[config.mk]
export PLATFORM = asap7
export DESIGN_NAME = fx_param_controller_flat
export DESIGN_NICKNAME = d
export VERILOG_FILES = /design/src/rtl/fx_param_controller_if.sv /design/src/rtl/fx_param_controller.sv /design/src/flat_wrapper.sv
export SDC_FILE = /design/constraint.sdc
export NUM_CORES = 1
export LEC_CHECK = 0
export BUFFER_PORTS_ARGS = -buffer_cell BUFx3_ASAP7_75t_R
export CORE_MARGIN = 1
export CORE_UTILIZATION = 54
export CORNER = BC
export DETAILED_ROUTE_END_ITERATION = 16
export PLACE_DENSITY = 0.77
export SLEW_MARGIN = 30
export SYNTH_ARGS = -nofsm -noshare
export SYNTH_HDL_FRONTEND = slang
export SYNTH_SLANG_ARGS = --single-unit
export TNS_END_PERCENT = 10
[constraint.sdc]
# times in ps, capacitances in fF
create_clock -name CLK -period 230 [get_ports CLK]
set_input_delay 46 -clock CLK [delete_from_list [all_inputs] [get_ports CLK]]
set_output_delay 46 -clock CLK [all_outputs]
set_load 1 [all_outputs]
[src/rtl/fx_param_controller_if.sv]
`default_nettype none
// ============================================================================
//  Module      : fx_param_controller_if
//  Description : Front-panel bus of the effects parameter controller.
//                Carries the raw push-buttons and selector switches in, and
//                the per-effect parameter values out to the effect datapaths.
//  Modports    : master - board/effects side (drives keys and switches)
//                slave  - the controller (drives parameter outputs)
//  Signals     : KEY3/KEY2 (active-low buttons), SW[9:0], active_fx[1:0],
//                trem_divisor[12:0], trem_frequency[31:0], trem_busy,
//                echo_delay[15:0], dist_gain[3:0], param_update
//  Revision    : 1.0 - initial release
// ============================================================================
interface fx_param_controller_if;
    logic        KEY3;
    logic        KEY2;
    logic [9:0]  SW;
    logic [1:0]  active_fx;
    logic [12:0] trem_divisor;
    logic [31:0] trem_frequency;
    logic        trem_busy;
    logic [15:0] echo_delay;
    logic [3:0]  dist_gain;
    logic        param_update;

    modport master (
        output KEY3, KEY2, SW,
        input  active_fx, trem_divisor, trem_frequency, trem_busy,
               echo_delay, dist_gain, param_update
    );

    modport slave (
        input  KEY3, KEY2, SW,
        output active_fx, trem_divisor, trem_frequency, trem_busy,
               echo_delay, dist_gain, param_update
    );
endinterface
`default_nettype wire

[src/rtl/fx_param_controller.sv]
`default_nettype none
// ============================================================================
//  Module      : fx_param_controller
//  Description : Shares the up (KEY3) / down (KEY2) buttons between the
//                tremolo, echo and distortion effects, holds each effect's
//                parameter and derives the tremolo LFO frequency with a
//                32-step sequential restoring divider.
//  Ports       : CLK    - system clock
//                RST_N  - asynchronous active-low reset
//                bus    - fx_param_controller_if.slave (keys, switches,
//                         parameter outputs, busy and update strobe)
//  Revision    : 1.0 - initial release
// ============================================================================
module fx_param_controller #(
    parameter int unsigned CLK_HZ          = 50000000,
    parameter int unsigned DEBOUNCE_CYCLES = 500000,
    parameter int unsigned TREM_INIT       = 2560,
    parameter int unsigned TREM_STEP       = 256,
    parameter int unsigned TREM_MIN        = 256,
    parameter int unsigned TREM_MAX        = 5120,
    parameter int unsigned ECHO_INIT       = 8192,
    parameter int unsigned ECHO_STEP       = 1024,
    parameter int unsigned ECHO_MAX        = 32768,
    parameter int unsigned GAIN_INIT       = 4,
    parameter int unsigned GAIN_MAX        = 15
) (
    input  logic                 CLK,
    input  logic                 RST_N,
    fx_param_controller_if.slave bus
);

    localparam int CNTW = (DEBOUNCE_CYCLES > 1) ? $clog2(DEBOUNCE_CYCLES) : 1;
    localparam logic [CNTW-1:0] C_CNT_LAST  = CNTW'(DEBOUNCE_CYCLES - 1);
    localparam logic [12:0]     C_TREM_INIT = 13'(TREM_INIT);
    localparam logic [12:0]     C_TREM_STEP = 13'(TREM_STEP);
    localparam logic [12:0]     C_TREM_MIN  = 13'(TREM_MIN);
    localparam logic [12:0]     C_TREM_MAX  = 13'(TREM_MAX);
    localparam logic [15:0]     C_ECHO_INIT = 16'(ECHO_INIT);
    localparam logic [15:0]     C_ECHO_STEP = 16'(ECHO_STEP);
    localparam logic [15:0]     C_ECHO_MAX  = 16'(ECHO_MAX);
    localparam logic [3:0]      C_GAIN_INIT = 4'(GAIN_INIT);
    localparam logic [3:0]      C_GAIN_MAX  = 4'(GAIN_MAX);
    localparam logic [31:0]     C_DIVIDEND  = 32'(CLK_HZ);
    // Frequency for the reset divisor is fixed at elaboration, so reset
    // never has to run the divider.
    localparam logic [31:0]     C_FREQ_INIT = 32'(CLK_HZ / TREM_INIT);

    typedef enum logic [1:0] {
        S_IDLE = 2'd0,
        S_DIV  = 2'd1,
        S_DONE = 2'd2
    } state_t;

    // ------------------------------------------------------------------
    // Key path: 2-FF synchronizer, debounce counter, press pulse.
    // Index 1 = KEY3 (up), index 0 = KEY2 (down).
    // ------------------------------------------------------------------
    logic [1:0] w_key_raw;
    logic [1:0] w_press;

    assign w_key_raw = {bus.KEY3, bus.KEY2};

    generate
        for (genvar k = 0; k < 2; k++) begin : g_key
            logic            meta_q;
            logic            sync_q;
            logic            deb_q;
            logic            press_q;
            logic [CNTW-1:0] cnt_q;

            always_ff @(posedge CLK or negedge RST_N) begin
                if (!RST_N) begin
                    meta_q  <= 1'b1;
                    sync_q  <= 1'b1;
                    deb_q   <= 1'b1;
                    press_q <= 1'b0;
                    cnt_q   <= '0;
                end else begin
                    meta_q <= w_key_raw[k];
                    sync_q <= meta_q;
                    if (sync_q != deb_q) begin
                        // Accept the new level on its Nth consecutive cycle.
                        if (cnt_q == C_CNT_LAST) begin
                            deb_q   <= sync_q;
                            cnt_q   <= '0;
                            press_q <= ~sync_q;
                        end else begin
                            cnt_q   <= cnt_q + 1'b1;
                            press_q <= 1'b0;
                        end
                    end else begin
                        cnt_q   <= '0;
                        press_q <= 1'b0;
                    end
                end
            end

            assign w_press[k] = press_q;
        end
    endgenerate

    // ------------------------------------------------------------------
    // Parameter registers and tremolo divider FSM
    // ------------------------------------------------------------------
    state_t      state_q;
    logic [1:0]  active_q, active_d;
    logic [12:0] div_q, div_d;
    logic [31:0] freq_q;
    logic [15:0] echo_q, echo_d;
    logic [3:0]  gain_q, gain_d;
    logic        busy_q;
    logic        pu_q;
    logic [12:0] rem_q, rem_d;
    logic [31:0] quo_q, quo_d;
    logic [4:0]  iter_q;

    logic        w_up, w_dn;
    logic        w_trem_dec, w_trem_inc, w_trem_start;
    logic        w_echo_up, w_echo_dn, w_gain_up, w_gain_dn;
    logic        w_div_last;
    logic [13:0] w_rem_sh;
    logic        w_ge;
    logic        w_unused_sw;

    assign w_unused_sw = ^bus.SW[6:0];

    // Simultaneous up and down events cancel each other.
    assign w_up = w_press[1] & ~w_press[0];
    assign w_dn = w_press[0] & ~w_press[1];

    always_comb begin
        active_d = 2'd0;
        if (bus.SW[9])      active_d = 2'd1;
        else if (bus.SW[8]) active_d = 2'd2;
        else if (bus.SW[7]) active_d = 2'd3;
    end

    // Up lowers the tremolo divisor (faster LFO); tremolo events are
    // ignored while a division is in flight.
    assign w_trem_dec   = w_up & (active_q == 2'd1) & (state_q != S_DIV) & (div_q > C_TREM_MIN);
    assign w_trem_inc   = w_dn & (active_q == 2'd1) & (state_q != S_DIV) & (div_q < C_TREM_MAX);
    assign w_trem_start = w_trem_dec | w_trem_inc;
    assign div_d        = w_trem_dec ? (div_q - C_TREM_STEP) :
                          w_trem_inc ? (div_q + C_TREM_STEP) : div_q;

    assign w_echo_up = w_up & (active_q == 2'd2) & (echo_q < C_ECHO_MAX);
    assign w_echo_dn = w_dn & (active_q == 2'd2) & (echo_q > C_ECHO_STEP);
    assign echo_d    = w_echo_up ? (echo_q + C_ECHO_STEP) :
                       w_echo_dn ? (echo_q - C_ECHO_STEP) : echo_q;

    assign w_gain_up = w_up & (active_q == 2'd3) & (gain_q < C_GAIN_MAX);
    assign w_gain_dn = w_dn & (active_q == 2'd3) & (gain_q > 4'd1);
    assign gain_d    = w_gain_up ? (gain_q + 4'd1) :
                       w_gain_dn ? (gain_q - 4'd1) : gain_q;

    // One restoring-division step: shift the next dividend bit into the
    // partial remainder and subtract the divisor when it fits.
    assign w_rem_sh   = {rem_q, quo_q[31]};
    assign w_ge       = (w_rem_sh >= {1'b0, div_q});
    assign rem_d      = w_ge ? 13'(w_rem_sh - {1'b0, div_q}) : w_rem_sh[12:0];
    assign quo_d      = {quo_q[30:0], w_ge};
    assign w_div_last = (state_q == S_DIV) && (iter_q == 5'd31);

    always_ff @(posedge CLK or negedge RST_N) begin
        if (!RST_N) begin
            state_q  <= S_IDLE;
            active_q <= 2'd0;
            div_q    <= C_TREM_INIT;
            freq_q   <= C_FREQ_INIT;
            echo_q   <= C_ECHO_INIT;
            gain_q   <= C_GAIN_INIT;
            busy_q   <= 1'b0;
            pu_q     <= 1'b0;
            rem_q    <= '0;
            quo_q    <= '0;
            iter_q   <= '0;
        end else begin
            active_q <= active_d;
            echo_q   <= echo_d;
            gain_q   <= gain_d;
            // A division finishing together with an echo/gain change still
            // yields a single strobe.
            pu_q     <= w_echo_up | w_echo_dn | w_gain_up | w_gain_dn | w_div_last;

            case (state_q)
                S_IDLE, S_DONE: begin
                    if (w_trem_start) begin
                        div_q   <= div_d;
                        busy_q  <= 1'b1;
                        rem_q   <= '0;
                        quo_q   <= C_DIVIDEND;
                        iter_q  <= '0;
                        state_q <= S_DIV;
                    end else begin
                        state_q <= S_IDLE;
                    end
                end
                S_DIV: begin
                    rem_q  <= rem_d;
                    quo_q  <= quo_d;
                    iter_q <= iter_q + 5'd1;
                    if (iter_q == 5'd31) begin
                        freq_q  <= quo_d;
                        busy_q  <= 1'b0;
                        state_q <= S_DONE;
                    end
                end
                default: state_q <= S_IDLE;
            endcase
        end
    end

    assign bus.active_fx      = active_q;
    assign bus.trem_divisor   = div_q;
    assign bus.trem_frequency = freq_q;
    assign bus.trem_busy      = busy_q;
    assign bus.echo_delay     = echo_q;
    assign bus.dist_gain      = gain_q;
    assign bus.param_update   = pu_q;

endmodule
`default_nettype wire

[src/flat_wrapper.sv]
// flat-port wrapper written by rule: the top's interface ports become plain ports
module fx_param_controller_flat 
#(
    parameter int unsigned CLK_HZ          = 50000000,
    parameter int unsigned DEBOUNCE_CYCLES = 500000,
    parameter int unsigned TREM_INIT       = 2560,
    parameter int unsigned TREM_STEP       = 256,
    parameter int unsigned TREM_MIN        = 256,
    parameter int unsigned TREM_MAX        = 5120,
    parameter int unsigned ECHO_INIT       = 8192,
    parameter int unsigned ECHO_STEP       = 1024,
    parameter int unsigned ECHO_MAX        = 32768,
    parameter int unsigned GAIN_INIT       = 4,
    parameter int unsigned GAIN_MAX        = 15
)
  (CLK, RST_N, bus_KEY3, bus_KEY2, bus_SW, bus_active_fx, bus_trem_divisor, bus_trem_frequency, bus_trem_busy, bus_echo_delay, bus_dist_gain, bus_param_update);
  fx_param_controller_if bus_i ();
  input  logic CLK;
  input  logic RST_N;
  input wire logic [$bits(bus_i.KEY3)-1:0] bus_KEY3;
  input wire logic [$bits(bus_i.KEY2)-1:0] bus_KEY2;
  input wire logic [$bits(bus_i.SW)-1:0] bus_SW;
  output wire logic [$bits(bus_i.active_fx)-1:0] bus_active_fx;
  output wire logic [$bits(bus_i.trem_divisor)-1:0] bus_trem_divisor;
  output wire logic [$bits(bus_i.trem_frequency)-1:0] bus_trem_frequency;
  output wire logic [$bits(bus_i.trem_busy)-1:0] bus_trem_busy;
  output wire logic [$bits(bus_i.echo_delay)-1:0] bus_echo_delay;
  output wire logic [$bits(bus_i.dist_gain)-1:0] bus_dist_gain;
  output wire logic [$bits(bus_i.param_update)-1:0] bus_param_update;
  assign bus_i.KEY3 = bus_KEY3;
  assign bus_i.KEY2 = bus_KEY2;
  assign bus_i.SW = bus_SW;
  assign bus_active_fx = bus_i.active_fx;
  assign bus_trem_divisor = bus_i.trem_divisor;
  assign bus_trem_frequency = bus_i.trem_frequency;
  assign bus_trem_busy = bus_i.trem_busy;
  assign bus_echo_delay = bus_i.echo_delay;
  assign bus_dist_gain = bus_i.dist_gain;
  assign bus_param_update = bus_i.param_update;
  fx_param_controller #(.CLK_HZ(CLK_HZ), .DEBOUNCE_CYCLES(DEBOUNCE_CYCLES), .TREM_INIT(TREM_INIT), .TREM_STEP(TREM_STEP), .TREM_MIN(TREM_MIN), .TREM_MAX(TREM_MAX), .ECHO_INIT(ECHO_INIT), .ECHO_STEP(ECHO_STEP), .ECHO_MAX(ECHO_MAX), .GAIN_INIT(GAIN_INIT), .GAIN_MAX(GAIN_MAX)) u_core (.CLK(CLK), .RST_N(RST_N), .bus(bus_i));
endmodule
## Yosys cells after proc, flatten, opt, wreduce, memory -nomap -nowiden

Cells that the tools add are included.

- Latch bits: 0
- Bits in read-only memories: 0
- Memories kept: 0
- Bits of input ports: 14
- Register bits: 167
- RAM bits: 0
- Output and inout port bits: 69
- Word-level logic and storage cells: 119

- Bitwise gates (word level): 25
- Equality and inequality tests: 13
- Divide/modulo/power cells: 0
- $add $sub $neg: 10
- Magnitude comparators: 7
- $mul: 0
- Shifts and indexed selects: 0
- Multiplexer cells: 30
- Reductions and logical operators: 13

Operators with widths:

| operator | number |
|---|---|
| 2-to-1 mux 19 bit | 4 |
| one-hot mux 32 bit (2 select lines) | 1 |
| 2-to-1 mux 13 bit | 4 |
| adder 19 x 1 -> 19 bit (second input constant) | 2 |
| equality test 19 bit (second input constant) | 2 |
| 2-to-1 mux 16 bit | 2 |
| 2-to-1 mux 32 bit | 1 |
| one-hot mux 13 bit (2 select lines) | 1 |
| adder 16 x 11 -> 16 bit (second input constant) | 1 |
| AND 1 bit | 16 |
| > comparator 16 x 11 -> 1 bit (second input constant) | 1 |
| < comparator 16 bit (second input constant) | 1 |
| subtractor 16 x 11 -> 16 bit (second input constant) | 1 |
| greater-or-equal comparator 14 x 13 -> 1 bit | 1 |
| adder 13 x 9 -> 13 bit (second input constant) | 1 |
| > comparator 13 x 9 -> 1 bit (second input constant) | 1 |
| < comparator 13 bit (second input constant) | 1 |
| subtractor 13 bit | 1 |
| subtractor 13 x 9 -> 13 bit (second input constant) | 1 |
| one-hot mux 5 bit (2 select lines) | 1 |
| 2-to-1 mux 2 bit | 4 |
| 2-to-1 mux 4 bit | 2 |
| AND reduction 2 bit | 4 |
| nonzero test 2 bit | 4 |
| other kinds (21) | 40 |

## Depth between registers and ports, before layout

Gate-level depths: netlist of run 1.

- Depth after elaboration: 8
- Mapped depth: 8
- Depth with buffers taken out: 7

## Worst setup path after synthesis of run 1

OpenSTA, ideal clock, no wires.

- Kind: reg-to-reg
- Start: register u_core.div_q[8] (netlist: u_core.bus.trem_divisor[8])
- End: register u_core.rem_q[9]
- Data arrival time: 216.4 ps
- Buffers on the path: 1
- Cell stages (with the launch flop): 9
- Setup time: 14.9 ps
- Required time: 215.1 ps
- Slack: -1.3 ps
- Clock period less this slack: 231.3 ps
- Cell sequence: DFFASRHQNx1 INVx1 AND2x2 FAx1 AO21x1 AO221x1 BUFx2 AND4x1 AO221x1

- Longest elaborated chain between the ends: 5
- Elaborated cells between the ends (all ways): 11
- Classes of those cells: add/sub: 1; order compare: 3; eq/ne: 1; mux: 2; bitwise: 3; reduce/logical: 1

RTL lines:

| element | RTL line | source |
|---|---|---|
| start, declared | fx_param_controller.sv:107 | `logic [12:0] div_q, div_d;` |
| start signal, assigned | fx_param_controller.sv:188 | `div_q <= div_d;` |
| > comparator 13 x 9 -> 1 bit / < comparator 13 bit (equally long branches) | fx_param_controller.sv:140, fx_param_controller.sv:141 |  |
| AND 1 bit (on tied branches) | fx_param_controller.sv:140, fx_param_controller.sv:141 |  |
| OR 1 bit | fx_param_controller.sv:142 | `assign w_trem_start = w_trem_dec \| w_trem_inc;` |
| inequality test 2 x 1 -> 1 bit (no source line) | n/a |  |
| AND reduction 2 bit (no source line) | n/a |  |
| end signal, assigned | fx_param_controller.sv:199 | `rem_q <= rem_d;` |
| end, declared | fx_param_controller.sv:113 | `logic [12:0] rem_q, rem_d;` |

Several ways; a longest one is shown, not always the timed one.
A chain may end at the register's enable or synchronous reset.

## Worst setup path after layout of run 1

- Start: register u_core.div_q[9] (netlist: u_core.bus.trem_divisor[9])
- End: register u_core.rem_q[9]

Same word-level chain as after synthesis.

==> out/results.ini, run 1 <==
[status]
status=finished, final reports clean

[drt]
wl_m2_um=603
drtAntennaViolNets=0
wl_m4_um=148
dr.pass1.iters=4
first_iter_violations=194
drc=0
wirelength_um=1790
m3_length_um=982
wl_per_cell_um=1.78
drt-vias-per-instance=6.78
dr_total_vias=6816

[placement]
place.gp.congestion=0.577
portBuffers=57
postPlaceCellArea_um2=119
hpwlAfterDp_um=1290

[worst_setup_path]
crit_family=compound AO/OA/AOI/OAI gates
critPathKind=reg2reg
cp-end-kind=flop
start_kind=flop
cp_max_fo=6
crit_arrival_ps=270
path_common_cell=AO221x1
cp_num_buf_inv=1
path_cells=INVx1 -> FAx1 -> AO21x1 -> AO221x1 -> NAND2x1 -> AO221x1
crit_slowest_cell=DFFASRHQNx1
cp.required_ps=277
cp_slowest_stage_delay_ps=46

[final_layout]
fillerInstances=872
syn_to_final_growth_pct=22.6
postLayoutCellArea_um2=127
nets=907
final_cell_mix=149 x DFFASRHQNx1, 149 x TIEHIx1, 87 x BUFx3
layout-drive-gt1-share=0.272
num_antenna_cells=0

[timing]
period_minus_slack_ps=222
fin_setup_tns_ps=0
setup_viol=0
max_freq_ghz=4.49
tightest_slew_ps=111
final_max_slew_viol_count=0
rsz0062_at_grt=false
slew_headroom=0.654
hold_viol=0
finalCritPeriodShare=0.967
worst_clock_skew_ps=5.00

[synthesis]
synth_area_leaders=DFFASRHQNx1 55%, NAND2x1 5.7%, OA21x2 4.1%
ys_seq_elements=149
synth_top_area_cell=DFFASRHQNx1
yosys_warnings=1
synth_top_area_share=0.545
synth_area_um2=104
ys_async_sr_fraction=1.00
ys.flop_type=DFFASRHQNx1
ys_seq_area_frac=0.545
synthCells=648
synth_area_per_cell_um2=0.160
synth_cell_types=40

[clock_network]
cts_tree=built
cts_buffers=17
insertion_delay_ps=64
clock_path_buffers=2
h-tree-depth=4
clock-sinks=149
clkTransAtPathRegs_ps=14
cts_resized=0
cts_root_buf=BUFx4

[global_routing]
grt_pass1_vias=6383
overflow=0
grt_max_degree=36
grt_pass1_wl_um=2960
grt.total_usage=0.0898

[pwr]
p_leak_nw=63.4
irDropWorstVdd_mv=6.70
power_density_nw_per_um2=12500

[floorplan]
start_util=0.544
pin_count=83
core_area_um2=190
row_count=51
die-width_um=15.9
dieArea_um2=251
die_y_um=15.9

[hold_path]
worstHoldPathType=in2reg

[flow_run]
cap_violations=0

-- repair_timing --
item / 4_1_cts / 5_1_grt
hold endpoints to repair: 26 / 0
hold buffers: 10 / 0
setup buffers: 0 / 0
-- state kept, by name, summed over array words and instances, names as in the netlist --
register and flops:
u_core.rem_q 13, u_core.iter_q 5, u_core.g_key.sync_q 2, u_core.g_key.deb_q 2, u_core.bus.echo_delay 6, u_core.bus.dist_gain 4, u_core.g_key.cnt_q 38, u_core.bus.trem_frequency 32
u_core.bus.param_update 1, u_core.state_q 2, u_core.quo_q 32, u_core.bus.trem_busy 1, u_core.g_key.press_q 2, u_core.g_key.meta_q 2, u_core.bus.active_fx 2, u_core.bus.trem_divisor 5
-- cell usage after synthesis, types with 5 or more instances --
master,instances
AND4x1,9
AO21x1,16
AOI22x1,13
DFFASRHQNx1,149
AND5x1,5
AND2x2,14
OAI22x1,28
XNOR2x2,14
AO221x1,5
NOR2x1,9
INVx1,85
OR5x1,10
OAI21x1,11
OA21x2,42
NAND2x1,67
AND3x1,41
OR2x2,12
OR3x1,23
OR4x1,10
BUFx2,44
XOR2x2,8
-- worst paths after layout --
check / endpoint / cells past startpoint / from / slack, ps
worst max register to register: u_core.rem_q[9]$_DFFE_PN0P_ / 6 / u_core.bus.trem_divisor[9]$_DFFE_PN1P_ / 8
worst min register to register: u_core.g_key[0].sync_q$_DFF_PN1_ / 1 / u_core.g_key[0].meta_q$_DFF_PN1_ / 32
worst min-delay path: u_core.g_key[0].meta_q$_DFF_PN1_ / 3 / bus_KEY2 / 3
worst max-delay path: u_core.rem_q[9]$_DFFE_PN0P_ / 6 / u_core.bus.trem_divisor[9]$_DFFE_PN1P_ / 8
min in group asynchronous: u_core.rem_q[1]$_DFFE_PN0P_ / 2 / RST_N / 4
max in group asynchronous: u_core.bus.echo_delay[13]$_DFFE_PN1P_ / 3 / RST_N / 149
-- worst reg2reg max path, stage by stage (launching register included) --
cell and delay (ps):
DFFASRHQNx1 46, INVx1 22, FAx1 31, AO21x1 29, AO221x1 38, NAND2x1 22
AO221x1 21
-- area by class of cell --
type	instances	area, um2	area share
Clock buffer	17	3.37	0.0265
Sequential cell	149	56.5	0.445
Clock inverter	15	3.66	0.0288
Inverter	85	3.75	0.0295
Tap cell	102	2.97	0.0234
Timing Repair Buffer	104	9.36	0.0737
Multi-Input combinational cell	367	40.1	0.316
Tie cell	167	7.30	0.0575
-- where the power goes --
group / internal (mW) / switching, mW
Sequential: 0.546 / 0.00397
Clock: 0.475 / 0.481
Combinational: 0.0247 / 0.0614
Total: 1.05 / 0.546
-- cell families after synthesis --
group,count (synthesis),share of synthesized area
other,2,0.000844
xor gates and xnor gates,23,0.0357
DFF,149,0.545
adders and majority gates,3,0.00521
AOI/OAI and AO/OA,133,0.160
buffers and inverters,130,0.0677
and+or+nand+nor,208,0.186
-- metal layers --
layer,track usage,share of wire
M7,0,0
M6,0,0
M5,0.0251,0.031
M4,0.0266,0.083
M3,0.195,0.55
M2,0.193,0.34
-- through the flow --
step                setup WS (ps)  hold slack, ps  std cells   util  power [mW]
floorplan                  -0.861            20.2        813      -       0.614
global placement             16.2            31.1        964  0.626       0.643
detailed placement           12.7            31.6        964  0.626       0.644
CTS                          9.37            1.93       1006  0.667        1.60
global route                 1.37           0.290       1006  0.667        1.64
finish                       7.51            3.09       1006  0.667        1.59
No activity file was read; power rests on OpenSTA's default activity.
==> run 2: changes to the inputs <==
--- a/config.mk
+++ b/config.mk
@@ -7,10 +7,11 @@
 export LEC_CHECK = 0
 export BUFFER_PORTS_ARGS = -buffer_cell BUFx3_ASAP7_75t_R
 export CORE_MARGIN = 1
-export CORE_UTILIZATION = 54
+export CORE_UTILIZATION = 64
 export CORNER = BC
 export DETAILED_ROUTE_END_ITERATION = 16
-export PLACE_DENSITY = 0.77
+export MAX_ROUTING_LAYER = M5
+export PLACE_DENSITY = 0.85
 export SLEW_MARGIN = 30
 export SYNTH_ARGS = -nofsm -noshare
 export SYNTH_HDL_FRONTEND = slang
==> constraint.sdc (replaced) <==
# times in ps, capacitances in fF
create_clock -name CLK -period 260 [get_ports CLK]
set_input_delay 52 -clock CLK [delete_from_list [all_inputs] [get_ports CLK]]
set_output_delay 52 -clock CLK [all_outputs]
set_load 1 [all_outputs]
==> run 2 against run 1 <==
Clock skew decreased by 0.92 ps. Routed wire length decreased by 2.7%. Die area decreased by 14%. Global-route usage increased by 4.3 points. Worst setup slack improved by 19 ps. Sequential share of layout area increased by 1.1 points. Core utilization increased by 12 points. Combinational power decreased by 21%. Total power decreased by 12%. Critical path type unchanged.
==> out/results.ini, run 2 (synthesis results as in run 1) <==
[drt]
first_iter_violations=143  ; -26%
dr.pass1.iters=3  ; -1
drtAntennaViolNets=0  ; unchanged
drt-vias-per-instance=6.90  ; +1.8%
wl_per_cell_um=1.78  ; about the same
dr_total_vias=6745  ; -1.0%
wirelength_um=1740  ; -2.7%
drc=0  ; unchanged

[timing]
fin_setup_tns_ps=0  ; unchanged
slew_headroom=0.600  ; -0.0539
final_max_slew_viol_count=0  ; unchanged
setup_viol=0  ; unchanged
max_freq_ghz=4.27  ; -4.9%
finalCritPeriodShare=0.900  ; -0.0675
worst_clock_skew_ps=4.08  ; -0.920 ps
setup_ws_ps=26.0  ; +18.5 ps
holdWs_ps=2.49  ; -0.596 ps
tightest_slew_ps=128  ; +17.3 ps
rsz0062_at_grt=false
hold_viol=0  ; unchanged
period_minus_slack_ps=234  ; +11.5 ps

[global_routing]
grt_max_degree=42  ; +17%
grt_pass1_vias=6317  ; -1.0%
grt_pass1_wl_um=2920  ; -1.4%
grt.total_usage=0.133  ; +0.0432
overflow=0  ; unchanged

[floorplan]
core_area_um2=158  ; -17%
dieArea_um2=217  ; -14%
start_util=0.657  ; +0.113
pin_count=83  ; unchanged
die-width_um=14.7  ; -7.1%
die_y_um=14.7  ; -7.1%
row_count=46  ; -9.8%

[worst_setup_path]
crit_arrival_ps=281  ; +11 ps
worstRegToRegCells=7  ; +1
cp.required_ps=307  ; +29 ps
r2r_setup_slack_ps=26  ; +19 ps
cp-end-kind=flop
reg2reg_from=u_core.bus.trem_divisor[8]$_DFFE_PN0P_
critPathKind=reg2reg
cp-endpoint=u_core.rem_q[9]$_DFFE_PN0P_
cp_max_fo=6  ; unchanged
crit_path_start=u_core.bus.trem_divisor[8]$_DFFE_PN0P_
start_kind=flop
reg2reg_to=u_core.rem_q[9]$_DFFE_PN0P_

[clock_network]
clkTransAtPathRegs_ps=13  ; -2 ps
clock-sinks=149  ; unchanged
cts_hold_buffers=5  ; -5
clock_path_buffers=2  ; unchanged
cts_buffers=17  ; unchanged
cts_resized=0  ; unchanged
cts_tree=built
insertion_delay_ps=62  ; -2 ps
h-tree-depth=4  ; unchanged
cts_root_buf=BUFx4
postCtsSetupRepairBufs=0  ; unchanged

[final_layout]
fin_cells=978  ; -2.8%
top_register=u_core.g_key.cnt_q
post-route-util=0.786  ; +0.119
layout-drive-gt1-share=0.256  ; -0.0159
syn_to_final_growth_pct=19.6
nets=889  ; -2.0%
postLayoutCellArea_um2=124  ; -2.4%
final_cell_mix=149 x DFFASRHQNx1, 149 x TIEHIx1, 84 x INVx1
largest_reg_flops=38  ; unchanged
num_antenna_cells=0  ; unchanged

[pwr]
power_density_nw_per_um2=11300  ; -10%
p_leak_nw=60.9  ; -4.0%
irDropWorstVdd_mv=5.43  ; -19%
p_total_mw=1.40  ; -12%

[placement]
dpl.cell_count=940  ; -2.5%
portBuffers=57  ; unchanged
preCtsSetupSlack_ps=33.9  ; +21.2 ps
place.gp.congestion=0.624  ; +8.2%
postPlaceCellArea_um2=118  ; -1.4%
hpwlAfterDp_um=1240  ; -4.2%

[status]
status=finished, final reports clean

[flow_run]
cap_violations=0  ; unchanged

[hold_path]
worstHoldPathType=in2reg

run 2: per-layer routing:
layer	global-route usage	vias to the layer above	routed length, um
M5	0.0347	0	66
M2	0.231	3738	598
M1	-	2461	-
M6	-	0	0
M3	0.210	467	913
M7	-	-	0
M4	0.0265	79	163
run 2: layout make-up:
| class | count | area, um2 |
|---|---|---|
| Sequential cell | 149 | 56.5 |
| Tap cell | 92 | 2.68 |
| Inverter | 85 | 3.73 |
| Fill cell | 706 | 33.7 |
| Clock inverter | 13 | 2.16 |
| Multi-Input combinational cell | 367 | 40.1 |
| Clock buffer | 19 | 3.83 |
| Timing Repair Buffer | 86 | 7.67 |
| Tie cell | 167 | 7.30 |
run 2: how the worst min path moves through the flow:
| stage | startpoint | endpoint | slack, ps | cells after the start |
|---|---|---|---|---|
| floorplan | RST_N | u_core.bus.dist_gain[2]$_DFFE_PN1P_ | 26 | 0 |
| global placement | u_core.g_key[1].meta_q$_DFF_PN1_ | u_core.g_key[1].sync_q$_DFF_PN1_ | 32 | 1 |
| detailed placement | u_core.g_key[1].meta_q$_DFF_PN1_ | u_core.g_key[1].sync_q$_DFF_PN1_ | 31 | 1 |
| CTS | bus_SW[7] | u_core.bus.active_fx[0]$_DFF_PN0_ | 1 | 2 |
| global route | bus_SW[7] | u_core.bus.active_fx[0]$_DFF_PN0_ | 0.3 | 2 |
| finish | bus_SW[7] | u_core.bus.active_fx[0]$_DFF_PN0_ | 2 | 2 |
run 2: report_power, final:
part / switching [mW] / total, mW / leakage [nW] / internal, mW
Combinational: 0.0504 / 0.0679 / 41.2 / 0.0175
Clock: 0.387 / 0.840 / 4.71 / 0.452
Sequential: 0.00636 / 0.490 / 14.9 / 0.483
run 2: critical path, cell delays in order, from the launching register on:
cell         delay (ps)
DFFASRHQNx1          49
INVx1                12
AND2x2               18
FAx1                 31
AO21x1               25
AO221x1              40
AND4x1               26
AO221x1              16
==> run 3: changes to the inputs <==
--- a/config.mk
+++ b/config.mk
@@ -6,8 +6,10 @@
 export NUM_CORES = 1
 export LEC_CHECK = 0
 export BUFFER_PORTS_ARGS = -buffer_cell BUFx3_ASAP7_75t_R
+export CELL_PAD_IN_SITES_DETAIL_PLACEMENT = 1
+export CELL_PAD_IN_SITES_GLOBAL_PLACEMENT = 2
 export CORE_MARGIN = 1
-export CORE_UTILIZATION = 64
+export CORE_UTILIZATION = 45
 export CORNER = BC
 export DETAILED_ROUTE_END_ITERATION = 16
 export MAX_ROUTING_LAYER = M5
==> run 3 against run 2 <==
Clock skew shrank 0.21 ps. Via count shrank 1.2%. Die area grew 36%. Sequential power is essentially flat. Count of clock-buffer cells in the layout grew 5. Sequential share of layout area grew 0.097 points. Highest routed layer unchanged.
==> out/results.ini, run 3 (synthesis results as in run 1) <==
[status]
status=finished, final reports clean

[pwr]
irDropWorstVdd_mv=5.52  ; +1.6%
switching_share=0.283  ; -0.0345
pwr-share-seq=0.338  ; -0.012
p_leak_nw=61.0  ; +0.28%
power_density_nw_per_um2=11700  ; +4.1%
p_int_mw=1.04  ; +9.1%
power_switching_uw=411  ; -7.4%
clkPwrFrac=0.616  ; +0.015
pwr-share-comb=0.046  ; -0.003

[final_layout]
post-route-util=0.551  ; -0.236
final_cell_mix=149 x DFFASRHQNx1, 149 x TIEHIx1, 84 x INVx1
layout-drive-gt1-share=0.252  ; -0.00422
syn_to_final_growth_pct=19.4
fillerInstances=1545  ; +120%
num_antenna_cells=0  ; unchanged
largest_reg_flops=38  ; unchanged
nets=885  ; -0.45%
top_register=u_core.g_key.cnt_q

[floorplan]
core_area_um2=225  ; +42%
row_count=55  ; +20%
die_y_um=17.2  ; +17%
start_util=0.461  ; -0.196
pin_count=83  ; unchanged
dieArea_um2=295  ; +36%
die-width_um=17.2  ; +17%

[timing]
max_freq_ghz=4.15  ; -2.9%
finalCritPeriodShare=0.927  ; +0.0268
setup_ws_ps=19.1  ; -6.96 ps
hold_viol=0  ; unchanged
slew_headroom=0.580  ; -0.0201
worst_clock_skew_ps=3.87  ; -0.206 ps
period_minus_slack_ps=241  ; +6.96 ps
final_max_slew_viol_count=0  ; unchanged
tightest_slew_ps=134  ; +6.43 ps
setup_viol=0  ; unchanged
fin_setup_tns_ps=0  ; unchanged
rsz0062_at_grt=false

[worst_setup_path]
cp_slowest_stage_delay_ps=49  ; about the same
start_kind=flop
cp-end-kind=flop
cp_max_fo=28  ; +22
critPathKind=reg2reg
r2r_setup_slack_ps=19  ; -7 ps
cp_num_buf_inv=0  ; -1
path_cells=AND4x1 -> OR3x1 -> AO21x1 -> NAND2x2 -> OAI22x1
cp.required_ps=304  ; -2 ps
crit_arrival_ps=285  ; +4 ps
crit_slowest_cell=NAND2x2
crit_family=simple AND/OR/NAND/NOR gates

[drt]
highest_layer=M5
drc=0  ; unchanged
wirelength_um=1900  ; +9.1%
wl_m2_um=751  ; +26%
first_iter_violations=157  ; +9.8%
dr.pass1.iters=3  ; unchanged
m3_length_um=986  ; +8.0%
dr_total_vias=6664  ; -1.2%
drt-vias-per-instance=6.72  ; -2.5%
wl_per_cell_um=1.92  ; +7.7%
drtAntennaViolNets=0  ; unchanged
wl_m4_um=112  ; -31%

[clock_network]
insertion_delay_ps=62  ; about the same
clock_path_buffers=2  ; unchanged
cts_resized=0  ; unchanged
h-tree-depth=4  ; unchanged
cts_buffers=17  ; unchanged
cts_tree=built
clock-sinks=149  ; unchanged
postCtsSetupRepairBufs=0  ; unchanged
cts_hold_buffers=6  ; +1
cts_root_buf=BUFx4
clkTransAtPathRegs_ps=12  ; about the same

[placement]
preCtsSetupSlack_ps=29.3  ; -4.63 ps
hpwlAfterDp_um=1360  ; +9.8%
portBuffers=57  ; unchanged
place.gp.congestion=0.616  ; -1.3%

[global_routing]
grt_pass1_vias=6545  ; +3.6%
grt.total_usage=0.103  ; -0.0296
overflow=0  ; unchanged
grt_max_degree=32  ; -24%
grt_pass1_wl_um=3150  ; +8.0%

[hold_path]
worstHoldPathType=in2reg

[flow_run]
cap_violations=0  ; unchanged

[run 3: changes by cell type in the layout (fill, tap and decap cells not counted), sizes merged]
cell and change:
BUF +1, CKINVDC -4, INV -2
[run 3: power by group through the flow]
stage | logic (mW) | registers (mW) | clock network (mW)
detailed placement | 0.0635 | 0.502 | 0
finish | 0.0665 | 0.490 | 0.894
floorplan | 0.0424 | 0.501 | 0
global route | 0.0719 | 0.490 | 0.933
global placement | 0.0624 | 0.501 | 0
CTS | 0.0654 | 0.490 | 0.907
[run 3: cell type report]
cell class | count | area (um2) | area share
sequential | 149 | 56.5 | 0.457
tap | 110 | 3.21 | 0.0259
tie | 167 | 7.30 | 0.0591
clock inverter | 7 | 0.671 | 0.00542
multi-input combinational | 367 | 40.1 | 0.324
timing repair buffer | 82 | 7.36 | 0.0595
clock buffer | 24 | 4.84 | 0.0391
inverter | 85 | 3.73 | 0.0302
[run 3: path summary, 6_finish.rpt]
path / start / end / cells after the start
worst max-delay path: u_core.bus.trem_divisor[9]$_DFFE_PN1P_ / u_core.quo_q[0]$_DFFE_PN0P_ / 5
worst min-delay path: bus_SW[7] / u_core.bus.active_fx[0]$_DFF_PN0_ / 2
worst max register to register: u_core.bus.trem_divisor[9]$_DFFE_PN1P_ / u_core.quo_q[0]$_DFFE_PN0P_ / 5
worst min register to register: u_core.g_key[0].meta_q$_DFF_PN1_ / u_core.g_key[0].sync_q$_DFF_PN1_ / 1
max in group asynchronous: RST_N / u_core.bus.trem_frequency[10]$_DFFE_PN1P_ / 4
min in group asynchronous: RST_N / u_core.bus.trem_frequency[9]$_DFFE_PN0P_ / 3
[run 3: worst register-to-register path: stages, from the launching register on]
cell and delay (ps):
DFFASRHQNx1 46, AND4x1 37, OR3x1 18, AO21x1 34
NAND2x2 50, OAI22x1 38
[run 3: layer usage]
metal	track usage	up-vias
M1	-	2453
M2	0.178	3871
M5	0.0216	0
M7	-	-
M3	0.166	282
M6	-	0
M4	0.0212	58
[run 3: through the flow]
step	hold slack [ps]	std cells	cell area [um2]	total power, mW
6_report	2.93	991	124	1.45
5_1_grt	0.272	991	124	1.49
4_1_cts	1.31	990	124	1.46
3_5_place_dp	31.2	953	118	0.565
3_3_place_gp	31.1	953	118	0.564
2_1_floorplan	26.2	813	111	0.543
